===== src/rtl/buffer_uart_tx_pkg.sv =====
// Shared types and constants for the buffer-to-UART transmit path.
package buffer_uart_tx_pkg;

  localparam int unsigned UART_DATA_WIDTH      = 8;
  localparam int unsigned DEFAULT_CLKS_PER_BIT = 868;

  typedef enum logic [2:0] {
    ST_IDLE,
    ST_START,
    ST_DATA,
    ST_PARITY,
    ST_STOP
  } tx_state_e;

endpackage


===== src/rtl/uart_bit_timer.sv =====
// Baud-rate counter: flags the last clock of every UART bit period.
module uart_bit_timer
  import buffer_uart_tx_pkg::*;
#(
  parameter int unsigned CLKS_PER_BIT = DEFAULT_CLKS_PER_BIT
) (
  input  logic clk,
  input  logic rst,
  input  logic clear_i,
  input  logic enable_i,
  output logic bit_end_c_o
);

  localparam int unsigned CNT_W = $clog2(CLKS_PER_BIT);

  logic [CNT_W-1:0] cnt_q, cnt_d;

  assign bit_end_c_o = enable_i && (cnt_q == CNT_W'(CLKS_PER_BIT - 1));

  always_comb begin
    cnt_d = cnt_q;
    if (clear_i || bit_end_c_o) begin
      cnt_d = '0;
    end else if (enable_i) begin
      cnt_d = cnt_q + CNT_W'(1);
    end
  end

  always_ff @(posedge clk) begin
    if (!rst) begin
      cnt_q <= '0;
    end else begin
      cnt_q <= cnt_d;
    end
  end

endmodule


===== src/rtl/buffer_uart_tx.sv =====
// Pops words from the FIFO buffer and serializes them as UART frames
// (start, LSB-first data, optional even parity, stop) with no gap between frames.
module buffer_uart_tx
  import buffer_uart_tx_pkg::*;
#(
  parameter int unsigned DATA_WIDTH   = UART_DATA_WIDTH,
  parameter int unsigned CLKS_PER_BIT = DEFAULT_CLKS_PER_BIT,
  parameter bit          PARITY_EN    = 1'b0
) (
  input  logic                  clk,
  input  logic                  rst,
  input  logic [DATA_WIDTH-1:0] buf_data,
  input  logic                  buf_valid,
  output logic                  buf_read,
  output logic                  tx,
  output logic                  busy,
  output logic                  tx_done
);

  localparam int unsigned IDX_W = (DATA_WIDTH > 1) ? $clog2(DATA_WIDTH) : 1;

  tx_state_e             state_q, state_d;
  logic [DATA_WIDTH-1:0] shift_q, shift_d;
  logic [IDX_W-1:0]      bit_idx_q, bit_idx_d;
  logic                  parity_q, parity_d;
  logic                  tx_q, tx_d;
  logic                  busy_q, busy_d;
  logic                  buf_read_q, buf_read_d;
  logic                  tx_done_q, tx_done_d;
  logic                  timer_clear_c;
  logic                  start_frame_c;
  logic                  bit_end_c;

  uart_bit_timer #(
    .CLKS_PER_BIT(CLKS_PER_BIT)
  ) u_bit_timer (
    .clk        (clk),
    .rst        (rst),
    .clear_i    (timer_clear_c),
    .enable_i   (state_q != ST_IDLE),
    .bit_end_c_o(bit_end_c)
  );

  always_comb begin
    state_d       = state_q;
    shift_d       = shift_q;
    bit_idx_d     = bit_idx_q;
    parity_d      = parity_q;
    tx_d          = tx_q;
    busy_d        = busy_q;
    buf_read_d    = 1'b0;
    tx_done_d     = 1'b0;
    timer_clear_c = 1'b0;
    start_frame_c = 1'b0;

    unique case (state_q)
      ST_IDLE: begin
        tx_d          = 1'b1;
        busy_d        = 1'b0;
        timer_clear_c = 1'b1;
        start_frame_c = buf_valid;
      end
      ST_START: begin
        if (bit_end_c) begin
          tx_d      = shift_q[0];
          bit_idx_d = '0;
          state_d   = ST_DATA;
        end
      end
      ST_DATA: begin
        if (bit_end_c) begin
          if (bit_idx_q == IDX_W'(DATA_WIDTH - 1)) begin
            if (PARITY_EN) begin
              tx_d    = parity_q;
              state_d = ST_PARITY;
            end else begin
              tx_d    = 1'b1;
              state_d = ST_STOP;
            end
          end else begin
            shift_d   = shift_q >> 1;
            tx_d      = shift_d[0];
            bit_idx_d = bit_idx_q + IDX_W'(1);
          end
        end
      end
      ST_PARITY: begin
        if (bit_end_c) begin
          tx_d    = 1'b1;
          state_d = ST_STOP;
        end
      end
      ST_STOP: begin
        if (bit_end_c) begin
          tx_done_d = 1'b1;
          if (buf_valid) begin
            start_frame_c = 1'b1;
          end else begin
            busy_d  = 1'b0;
            state_d = ST_IDLE;
          end
        end
      end
      default: state_d = ST_IDLE;
    endcase

    // Pop and latch the next word; shared by idle start and back-to-back start.
    if (start_frame_c) begin
      shift_d       = buf_data;
      parity_d      = ^buf_data;
      buf_read_d    = 1'b1;
      tx_d          = 1'b0;
      busy_d        = 1'b1;
      timer_clear_c = 1'b1;
      state_d       = ST_START;
    end
  end

  always_ff @(posedge clk) begin
    if (!rst) begin
      state_q    <= ST_IDLE;
      shift_q    <= '0;
      bit_idx_q  <= '0;
      parity_q   <= 1'b0;
      tx_q       <= 1'b1;
      busy_q     <= 1'b0;
      buf_read_q <= 1'b0;
      tx_done_q  <= 1'b0;
    end else begin
      state_q    <= state_d;
      shift_q    <= shift_d;
      bit_idx_q  <= bit_idx_d;
      parity_q   <= parity_d;
      tx_q       <= tx_d;
      busy_q     <= busy_d;
      buf_read_q <= buf_read_d;
      tx_done_q  <= tx_done_d;
    end
  end

  assign buf_read = buf_read_q;
  assign tx       = tx_q;
  assign busy     = busy_q;
  assign tx_done  = tx_done_q;

endmodule


===== config.mk =====
export PLATFORM = asap7
export DESIGN_NAME = buffer_uart_tx
export DESIGN_NICKNAME = d
export VERILOG_FILES = /design/src/rtl/buffer_uart_tx_pkg.sv /design/src/rtl/uart_bit_timer.sv /design/src/rtl/buffer_uart_tx.sv
export SDC_FILE = /design/constraint.sdc
export NUM_CORES = 1
export LEC_CHECK = 0
export ABC_CLOCK_PERIOD_IN_PS = 730
export BUFFER_PORTS_ARGS = -buffer_cell BUFx4_ASAP7_75t_R
export CAP_MARGIN = 40
export CORE_ASPECT_RATIO = 2
export CORE_MARGIN = 0.5
export CORE_UTILIZATION = 30
export CORNER = TC
export DETAILED_ROUTE_END_ITERATION = 10
export GPL_TIMING_DRIVEN = 0
export PLACE_DENSITY = 0.53
export SYNTH_ARGS = -nofsm -noshare
export SYNTH_HDL_FRONTEND = slang
export SYNTH_SLANG_ARGS = --single-unit

===== constraint.sdc =====
# times in ps, capacitances in fF
create_clock -name clk -period 730 [get_ports clk]
set_input_delay 36.5 -clock clk [delete_from_list [all_inputs] [get_ports clk]]
set_output_delay 36.5 -clock clk [all_outputs]
set_load 1 [all_outputs]

Word level (Yosys, flattened, before mapping):

Index checks and enable logic that the tools add are counted.

* register bits after elaboration: 28
* input port bits: 11
* word-level logic and storage cells: 85
* output and inout port bits: 4

* bitwise logic cells: 2
* add/sub/neg operators: 2
* reductions and logical operators: 18
* eq/ne operators: 21
* mux-type cells: 33

Operators by type and width (number)
* $mux 8: 4
* $mux 3: 9
* $mux 1: 15
* $pmux 3 s5: 1
* $reduce_and 7->1: 2
* $ne 3x2->1 const B: 4
* $add 10x1->10 const B: 1
* $eq 10x10->1 const B: 1
* $ne 2x2->1 const B: 5
* $ne 2x1->1 const B: 4
* $reduce_and 4->1: 2
* $eq 3x2->1 const B: 2
* $eq 3x3->1 const B: 2
* $ne 3x3->1 const B: 2
* $pmux 3 s2: 1
* $reduce_and 3->1: 2
* $reduce_bool 2->1: 3
* $reduce_bool 3->1: 2
* $reduce_bool 5->1: 1
* $pmux 1 s2: 2
* $pmux 1 s4: 1
* $reduce_or 2->1: 2
* $add 3x1->3 const B: 1
* $eq 3x1->1 const B: 1
* other kinds (5): 6

Logic depth before layout (Yosys ltp):

Gate-level depths: netlist of the first run.

* depth after elaboration: 7
* mapped depth: 7
* mapped depth without buffers: 5

By module:

From an unflattened synthesis of the first run, not the netlist that was laid out.

* cells, all modules: 158
* area, all modules: 21.360 µm²

Modules (own cells, without submodules)
* buffer_uart_tx: cells each 103, area each 14.026 µm², instances 1
* uart_bit_timer: cells each 55, area each 7.334 µm², instances 1

Least setup slack after synthesis of the first run:

OpenSTA, ideal clock, no wires.

* path type: register to register
* start point: register state_q[0]
* end point: register u_bit_timer.cnt_q[8]
* path slack: 449.1 ps
* library setup time: 20.1 ps
* arrival: 260.8 ps
* required time: 709.9 ps
* cell stages (with the launch flop): 8
* path buffers: 2
* period minus slack after synthesis: 280.9 ps
* cells stage by stage: DFFHQNx1 -> BUFx6f -> AND3x2 -> OR5x1 -> BUFx6f -> OR4x2 -> OAI21x1 -> OA211x2

* longest elaborated chain between the ends: 7
* elaborated cells on any way between the ends: 10
* classes of those cells: eq/ne: 1; mux: 4; reduce/logical: 5

RTL lines
* from (decl): line buffer_uart_tx.sv:22 `tx_state_e state_q, state_d;`
* from (signal assigned): line buffer_uart_tx.sv:130 `state_q <= state_d;`
* $reduce_bool 3->1: line buffer_uart_tx.sv:40 `.enable_i (state_q != ST_IDLE),`
* $logic_and 1x1->1: line uart_bit_timer.sv:18 `assign bit_end_c_o = enable_i && (cnt_q == CNT_W'(CLKS_PER_BIT - 1));`
* $mux 1: line buffer_uart_tx.sv:94 `if (bit_end_c) begin`
* $pmux 1 s2: line buffer_uart_tx.sv:56 `unique case (state_q)`
* $mux 1: line buffer_uart_tx.sv:108 `if (start_frame_c) begin`
* $logic_or 1x1->1: line uart_bit_timer.sv:22 `if (clear_i || bit_end_c_o) begin`
* $reduce_or 2->1 (no source line)
* to (signal assigned): line uart_bit_timer.sv:33 `cnt_q <= cnt_d;`
* to (decl): line uart_bit_timer.sv:16 `logic [CNT_W-1:0] cnt_q, cnt_d;`

Several ways; a longest one is shown, not always the timed one.
A chain may end at the register's enable or synchronous reset.

Final worst setup path of the first run:

Same ends and word-level chain as after synthesis.

==> out/qor.csv, run 1 <==
metric,value,unit
worst path cell trace,BUFx6f -> AND3x2 -> OR5x1 -> BUFx6f -> OR4x2 -> OAI21x1 -> OA211x2,
VDD IR-drop max,0.000724,V
Final Hold Viols,0,
crit end category,flop,
post-synthesis simple-gate area fraction,32.1,%
hold buffers post-CTS,0,
number of synthesized register bits,28,
worst setup path class,flop to flop,
clock latency at the later pin of the worst-skew pair,56,ps
clk buf depth,2,
Compound-Gate Fraction of Synth Area,21.1,%
Reg power frac,52.7,%
R2R Setup Slk,438,ps
FMAX,3430,MHz
drt pass-1 iters,2,
RR Endpoint,u_bit_timer.cnt_q[8],
adder-cell share of the synthesized area,0,%
initial core utilization,30.8,%
combinational share of power,21.6,%
setup repair bufs after CTS,0,
Slew headroom,80.0,%
fin cells,291,
status,completed,
post-synthesis async set-or-reset flop share,0,%
hpwl dp,343,microns
most frequent cells in the layout,"DFFHQNx1 (28), INVx1 (24), BUFx4 (17), AND2x2 (16), OA21x2 (15)",
IO buf count,14,
utilization after layout,36.9,%
WL M4,10,microns
Mapped Cells,183,
worst-margin pin slew,64.0,ps
routed vias,1615,
M3 Use GR,14.5,%
initial DRC count,61,
Reg2Reg Depth,7,
Worst EP arrival,337,ps
Slew Limit Fails,0,
M2 Routed Length,157,microns
minimum clock period,292,ps
die area,95.7,sq um
Int Power,68.5,uW
Synth area leader,DFFHQNx1,
Routed Wire Length,436,microns
top post-synthesis cells by area,"DFFHQNx1 (36%), OA211x2 (7.1%), OA21x2 (6.7%), AND2x2 (6.1%), AND3x1 (5.0%)",
Leak Pwr,0.0244,uW
Worst Hold Depth,3,
M3 wire len,258,microns
final setup vio count,0,
"most common cell after layout, fill and taps aside",DFFHQNx1,
register area share after synthesis,35.7,%
distinct cell type count after synthesis,29,
Worst Path Required,775,ps
first-pass GRT wire length,709,microns
average wire per standard cell,1.50,microns
Vias/cell,5.55,
Syn Area/Cell,0.125,sq um
# DRC,0,
grt total ovfl,0,
Clock Sinks,28,
total CTS buffers,3,
Die Ht,13.3,microns
GRT M4 Usage,1.03,%
Min-Delay Path Class,input pin to flop,
placed instance count,287,
TNS Setup,0,ps
share of cells above drive strength 1,40.3,%
ant diodes,0,
crit path launch,state_q[0],
Total Power,93.5,uW
die width,7.17,microns
Most Crowded Layer GR,M3,
syn nets,194,
critical path depth,7,
Sequential cell area,8.16,sq um
CP max FO,9,
Core Area,74.1,sq um
Main synth FF type,DFFHQNx1,
Final Net Count,213,
CTS tree,built,
H-tree depth,1,
row cnt,45,
remaining antenna violation count,0,
filler cell count,400,
Worst-path clk slew,30,ps
"slowest stage cell, crit path",DFFHQNx1,
GRT Util Overall,5.98,%
Setup Skew,4.30,ps
M2 Use GR,10.8,%
clock share of power,25.7,%
Sw Share,26.8,%
CP bufs+invs,2,
Top delay family on crit path,simple AND/OR/NAND/NOR gates,
Critical Path End,u_bit_timer.cnt_q[8],
I/O pins,15,
area of the multi-input gates,12.7,sq um
post-CTS sizing,0,
largest net degree at the start of global routing,16,
sw power,25.0,uW
RSZ-0062 raised after global routing,false,
Ys Warns,1,
worst r2r src,state_q[0],
GPL Wtd Cong,0.500,
Layout area overhead,19.6,%
CTS root buf,BUFx4,
crit start category,flop,
critical path's largest stage delay,57,ps
max-cap violation count,0,
largest family of logic cells by synthesized area,simple AND/OR/NAND/NOR gates,
pwr dens,3420,nW/um^2
period utilization,40.0,%
Most Frequent Cell on Critical Path,BUFx6f,
XOR/XNOR Fraction of Synth Area,2.17,%
vias in the first global route,1615,
"Cell Area, Synth",22.9,sq um
Synth top area share,35.7,%
==> synthesized netlist by cell type (5+ instances only) <==
master,instances
OA211x2,14
AND2x2,16
NAND2x1,11
AND3x1,13
OR3x1,9
OA21x2,15
AND4x1,8
DFFHQNx1,28
OAI21x1,6
BUFx2,5
INVx1,24
OR4x1,7
==> state kept, by name, indices dropped and copies added, names as in the netlist <==
register	cells
buf_read	1
tx	1
bit_idx_q	3
shift_q	8
u_bit_timer.cnt_q	10
busy	1
tx_done	1
state_q	3
==> layout make-up <==
cell class              instances  area share, %
repair buffers                 14           5.23
flip-flops and latches         28           29.9
multi-input cells             121           46.3
inverters                      24           3.84
well taps                      90           9.60
plain buffers                  10           3.57
clock buffers                   4           1.55
==> layer usage <==
layer  part of all wire (%)  vias up
M6                        0        0
M7                        0        -
M3                       59       42
M5                      2.3        0
M1                        -      681
M2                       36      878
M4                      2.3       14
==> worst min path at each step <==
stage,slack (ps),endpoint,startpoint
finish,10,shift_q[7],buf_data[7]
global route,9,shift_q[7],buf_data[7]
CTS,9,shift_q[7],buf_data[7]
detailed placement,69,shift_q[7],shift_q[7]
global placement,69,shift_q[7],shift_q[7]
floorplan,46,shift_q[6],buf_data[6]
==> worst min-delay path, stage by stage <==
cell and delay [ps]:
BUFx4 22, NAND2x1 13, AOI21x1 10
==> logic make-up after synthesis <==
logic type	after synthesis
compound gates	41
xor+xnor	3
buf+inv	34
flops	28
simple gates	77
==> metrics by stage <==
stage | instance area, sq um | setup WS, ps | hold WS [ps]
after global routing | 27.3 | 431 | 9.07
after floorplan | 22.9 | 449 | 46.5
after detailed placement | 26.9 | 440 | 68.5
after CTS | 27.3 | 439 | 9.27
after global placement | 26.9 | 439 | 68.6
final | 27.3 | 438 | 9.71
==> power by group through the flow <==
stage / Combinational (uW) / Sequential, uW / Clock [uW]
2_1_floorplan: 15.9 / 51.1 / 0
3_3_place_gp: 20.3 / 51.3 / 0
3_5_place_dp: 20.3 / 51.3 / 0
4_1_cts: 20.4 / 49.4 / 24.5
5_1_grt: 21.4 / 49.4 / 25.5
6_report: 20.2 / 49.3 / 24.0
Power figures use the tool's default switching activity.
==> run 2: changes to the inputs <==
ABC_CLOCK_PERIOD_IN_PS = 280   (was 730)
clock period = 280 ps   (was 730 ps; I/O delays follow)
==> out/qor.csv, run 2 (synthesized netlist as in run 1, its figures left out) <==
metric,value,unit
max-cap violation count,0,
Worst Hold Depth,3,
VDD IR-drop max,0.00178,V
I/O pins,15,
Worst EP arrival,318,ps
filler cell count,404,
CTS tree,built,
# DRC,0,
initial core utilization,30.8,%
Min-Delay Path Class,input pin to flop,
H-tree depth,1,
minimum clock period,271,ps
RR Endpoint,u_bit_timer.cnt_q[8],
max FFs per register,10,
topmost layer with routed signal wires,M5,
M2 Routed Length,150,microns
Layout area overhead,24.0,%
average wire per standard cell,1.48,microns
largest net degree at the start of global routing,15,
Routed Wire Length,444,microns
crit start category,flop,
WL M4,10,microns
clk buf depth,2,
Clock Sinks,28,
Hold EP,shift_q[1],
GRT Util Overall,6.27,%
Largest Register,u_bit_timer.cnt_q,
status,completed,
FMAX,3680,MHz
drt pass-1 iters,2,
Leak Pwr,0.0262,uW
fin cells,300,
CTS root buf,BUFx4,
Worst Path Required,326,ps
Total Power,241,uW
most frequent cells in the layout,"DFFHQNx1 (28), INVx1 (23), BUFx4 (17), AND2x2 (16), OA21x2 (15)",
IO buf count,14,
crit end category,flop,
die area,95.7,sq um
GPL Wtd Cong,0.497,
placed instance count,287,
Die Ht,13.3,microns
worst r2r src,state_q[0],
Worst-path clk slew,30,ps
final setup vio count,0,
pwr dens,8490,nW/um^2
Setup Skew,4.02,ps
die width,7.17,microns
hpwl dp,345,microns
routed vias,1692,
row cnt,45,
crit path launch,state_q[0],
worst setup path class,flop to flop,
Final Hold Viols,0,
Final Net Count,223,
M3 wire len,272,microns
initial DRC count,74,
utilization after layout,38.2,%
Slew Limit Fails,0,
WHS,2.33,ps
dpl ws,-9.53,ps
worst-margin pin slew,65.5,ps
grt total ovfl,0,
period utilization,97.0,%
"most common cell after layout, fill and taps aside",DFFHQNx1,
clock latency at the later pin of the worst-skew pair,56,ps
HP Start,buf_data[1],
vias in the first global route,1683,
share of cells above drive strength 1,44.3,%
Slew headroom,79.5,%
Vias/cell,5.64,
Core Area,74.1,sq um
ant diodes,0,
R2R Setup Slk,9,ps
Reg2Reg Depth,7,
first-pass GRT wire length,737,microns
biggest regs,"u_bit_timer.cnt_q x10, shift_q x8",
CP max FO,8,
total CTS buffers,3,
final setup margin,8.53,ps
remaining antenna violation count,0,
-- run 2: changes by cell type in the layout (fill, tap and decap cells not counted), sizes merged --
cell  change
BUF       +9
-- run 2: how the worst max path moves through the flow --
stage / depth (start not counted) / slack, ps / endpoint
after floorplan: 7 / 4 / u_bit_timer.cnt_q[8]
after global placement: 6 / -8 / state_q[1]
after detailed placement: 6 / -10 / state_q[1]
after CTS: 7 / 2 / shift_q[3]
after global routing: 6 / -0.1 / state_q[1]
final: 7 / 9 / u_bit_timer.cnt_q[8]
-- run 2: per-layer routing --
metal  vias up  global-route usage, %
M7           -                      0
M5           0                   2.31
M1         700                      -
M3          42                   15.1
M6           0                      0
M2         935                   11.3
M4          15                  0.942
-- run 2: worst max-delay path: stages (launching register included) --
cell and delay, ps:
DFFHQNx1 57, BUFx6f 21, AND3x2 22, OR5x1 42, BUFx6f 24, OR4x2 53, OAI21x1 14, OA211x2 27
-- run 2: what timing repair did --
action | in CTS | in global routing
endpoints found under the hold margin | 4 | 0
setup buffers | 4 | 4
resized for setup | 2 | 4
endpoints found under the setup margin | 8 | 11
pin swaps | 1 | 4
hold buffers | 3 | 0
-- run 2: through the flow --
| stage | instance area, sq um | setup TNS, ps |
|---|---|---|
| 6_report | 28.3 | 0 |
| 5_1_grt | 28.3 | -0.114 |
| 4_1_cts | 28.0 | 0 |
| 3_5_place_dp | 26.9 | -17.6 |
| 3_3_place_gp | 26.9 | -16.1 |
| 2_1_floorplan | 22.9 | 0 |
-- run 2: cell type report --
type / instances / area (sq um) / area share [%]
Sequential cell: 28 / 8.16 / 28.8
Timing Repair Buffer: 25 / 2.35 / 8.28
Clock buffer: 3 / 0.306 / 1.08
Buffer: 9 / 0.977 / 3.45
Inverter: 24 / 1.06 / 3.76
Multi-Input combinational cell: 121 / 12.9 / 45.4
Tap cell: 90 / 2.62 / 9.26
-- run 2: power by group --
part	switching (uW)	internal, uW	total (uW)
clock network	35.4	19.8	55.2
registers	3.06	125	128
logic	26.7	30.2	57.0
total	65.2	175	241
==> run 3: changes to the inputs <==
ABC_AREA = 1   (was default)
==> out/qor.csv, run 3 <==
metric,value,unit
status,completed,
Leak Pwr,0.0274,uW
largest net degree at the start of global routing,15,
top post-synthesis cells by area,"DFFHQNx1 (31%), AOI21x1 (12%), OAI21x1 (9.4%), NAND3x1 (9.2%), NAND2x1 (7.0%)",
largest family of logic cells by synthesized area,simple AND/OR/NAND/NOR gates,
Compound-Gate Fraction of Synth Area,22.9,%
die area,108,sq um
Largest Register,u_bit_timer.cnt_q,
average wire per standard cell,1.33,microns
drt pass-1 iters,4,
"Cell Area, Synth",26.1,sq um
Clock Sinks,28,
worst setup path class,flop to flop,
Core Area,84.7,sq um
final setup vio count,0,
cell with the most instances after synthesis,INVx1,
Worst Path Required,322,ps
Final Hold Viols,0,
distinct cell type count after synthesis,24,
Vias/cell,5.01,
vias in the first global route,1700,
die width,7.59,microns
crit end category,flop,
Synth top area share,31.3,%
ant diodes,0,
WL M4,14,microns
Worst-path clk slew,29,ps
Layout area overhead,25.1,%
first-pass GRT wire length,769,microns
most frequent cells in the layout,"INVx1 (30), DFFHQNx1 (28), AOI21x1 (27), NAND2x1 (21), OAI21x1 (21)",
Slew headroom,77.6,%
Main synth FF type,DFFHQNx1,
row cnt,48,
Ys Warns,1,
max-cap violation count,0,
register area share after synthesis,31.3,%
IO buf count,14,
Routed Wire Length,457,microns
initial DRC count,37,
minimum clock period,270,ps
routed vias,1720,
Most Frequent Cell on Critical Path,BUFx3,
GRT Util Overall,5.78,%
placed inst area,30.3,sq um
period utilization,96.5,%
post-synthesis simple-gate area fraction,36.9,%
Syn Area/Cell,0.124,sq um
grt total ovfl,0,
Mapped Cells,210,
XOR/XNOR Fraction of Synth Area,0.615,%
hpwl dp,375,microns
"Design Area, Final",32.6,sq um
share of cells above drive strength 1,25.9,%
clk buf depth,2,
biggest regs,"u_bit_timer.cnt_q x10, shift_q x8",
CP max FO,3,
"most common cell after layout, fill and taps aside",INVx1,
clock latency at the later pin of the worst-skew pair,56,ps
crit start category,flop,
dpl ws,-27.9,ps
adder-cell share of the synthesized area,0,%
initial core utilization,30.8,%
Die Ht,14.2,microns
critical path's largest stage delay,65,ps
Final Net Count,260,
FMAX,3700,MHz
M2 Routed Length,152,microns
remaining antenna violation count,0,
# DRC,0,
Slew Limit Fails,0,
post-synthesis async set-or-reset flop share,0,%
total CTS buffers,3,
Setup Skew,3.83,ps
topmost layer with routed signal wires,M5,
worst-margin pin slew,71.6,ps
final setup margin,9.79,ps
pwr dens,17300,nW/um^2
H-tree depth,1,
most instantiated cells after synthesis,"INVx1 (30), DFFHQNx1 (28), AOI21x1 (27)",
RSZ-0062 raised after global routing,false,
CTS tree,built,
fin cells,343,
Min-Delay Path Class,input pin to flop,
"slowest stage cell, crit path",DFFHQNx1,
max FFs per register,10,
Worst EP arrival,312,ps
WHS,2.70,ps
number of synthesized register bits,28,
M3 wire len,280,microns
Synth area leader,DFFHQNx1,
CTS root buf,BUFx4,
GPL Wtd Cong,0.499,
I/O pins,15,
worst path cell trace,BUFx3 -> NOR2x2 -> NAND2x2 -> AOI21x1 -> BUFx3 -> BUFx3 -> OAI21x1 -> OR3x1 -> AOI21x1,
syn nets,221,
VDD IR-drop max,0.00281,V
placed instance count,320,
-- run 3: cell count changes after synthesis, sizes merged, moves of 4 or more --
cell / delta
OA21: -14
INV: +10
BUF: -4
OR4: -8
AOI21: +25
OR5: -4
NAND3: +15
NOR2: +18
AND2: -11
OAI21: +15
NAND2: +13
OR3: -6
OA211: -14
AND4: -5
-- run 3: cells by family after synthesis --
| family | Yosys count |
|---|---|
| AND/OR/NAND/NOR | 89 |
| XOR/XNOR | 1 |
| buffers and inverters | 40 |
| AO/OA/AOI/OAI | 52 |
| flip-flops | 28 |
-- run 3: final timing paths --
| check | startpoint | end | slack (ps) | depth (start not counted) |
|---|---|---|---|---|
| hold / removal | buf_data[0] | shift_q[0] | 3 | 4 |
| setup reg to reg | state_q[1] | bit_idx_q[2] | 10 | 9 |
| hold reg to reg | u_bit_timer.cnt_q[8] | u_bit_timer.cnt_q[8] | 54 | 1 |
| setup / recovery | state_q[1] | bit_idx_q[2] | 10 | 9 |
-- run 3: layer usage --
layer | vias to the layer above | global-route usage, %
M7 | - | 0
M6 | 0 | 0
M5 | 0 | 2.23
M4 | 9 | 0.897
M3 | 34 | 14.5
M2 | 920 | 9.85
M1 | 757 | -
-- run 3: per-stage QoR --
stage	setup TNS, ps	power [uW]	utilization (%)
after floorplan	0	435	-
after global routing	0	589	38.5
after CTS	0	549	37.6
after global placement	-310	476	35.8
final	0	564	38.5
after detailed placement	-306	477	35.8
-- run 3: final cells by class --
class / instances / area [sq um]
inverter: 34 / 1.59
sequential: 28 / 8.16
fill: 474 / 52.1
tap: 96 / 2.80
multi-input combinational: 142 / 15.9
clock buffer: 3 / 0.306
timing repair buffer: 34 / 3.19
buffer: 6 / 0.685
-- run 3: what timing repair did --
action / 4_1_cts / 5_1_grt
resized for setup: 3 / 4
setup buffers: 10 / 7
pin swaps: 2 / 2
hold buffers: 2 / 1
setup endpoints to repair: 22 / 11
endpoints found under the hold margin: 3 / 1
-- run 3: worst max-delay path, delay by kind of cell, from the launching register on --
kind	cells	cell delay, ps
AO/OA/AOI/OAI	3	51
buffers and inverters	3	77
AND/OR/NAND/NOR	3	61
flip-flops	1	65
-- run 3: power breakdown --
group | switching (uW) | internal, uW | total [uW]
Sequential | 16.0 | 157 | 173
Clock | 34.6 | 19.8 | 54.3
Combinational | 205 | 132 | 336
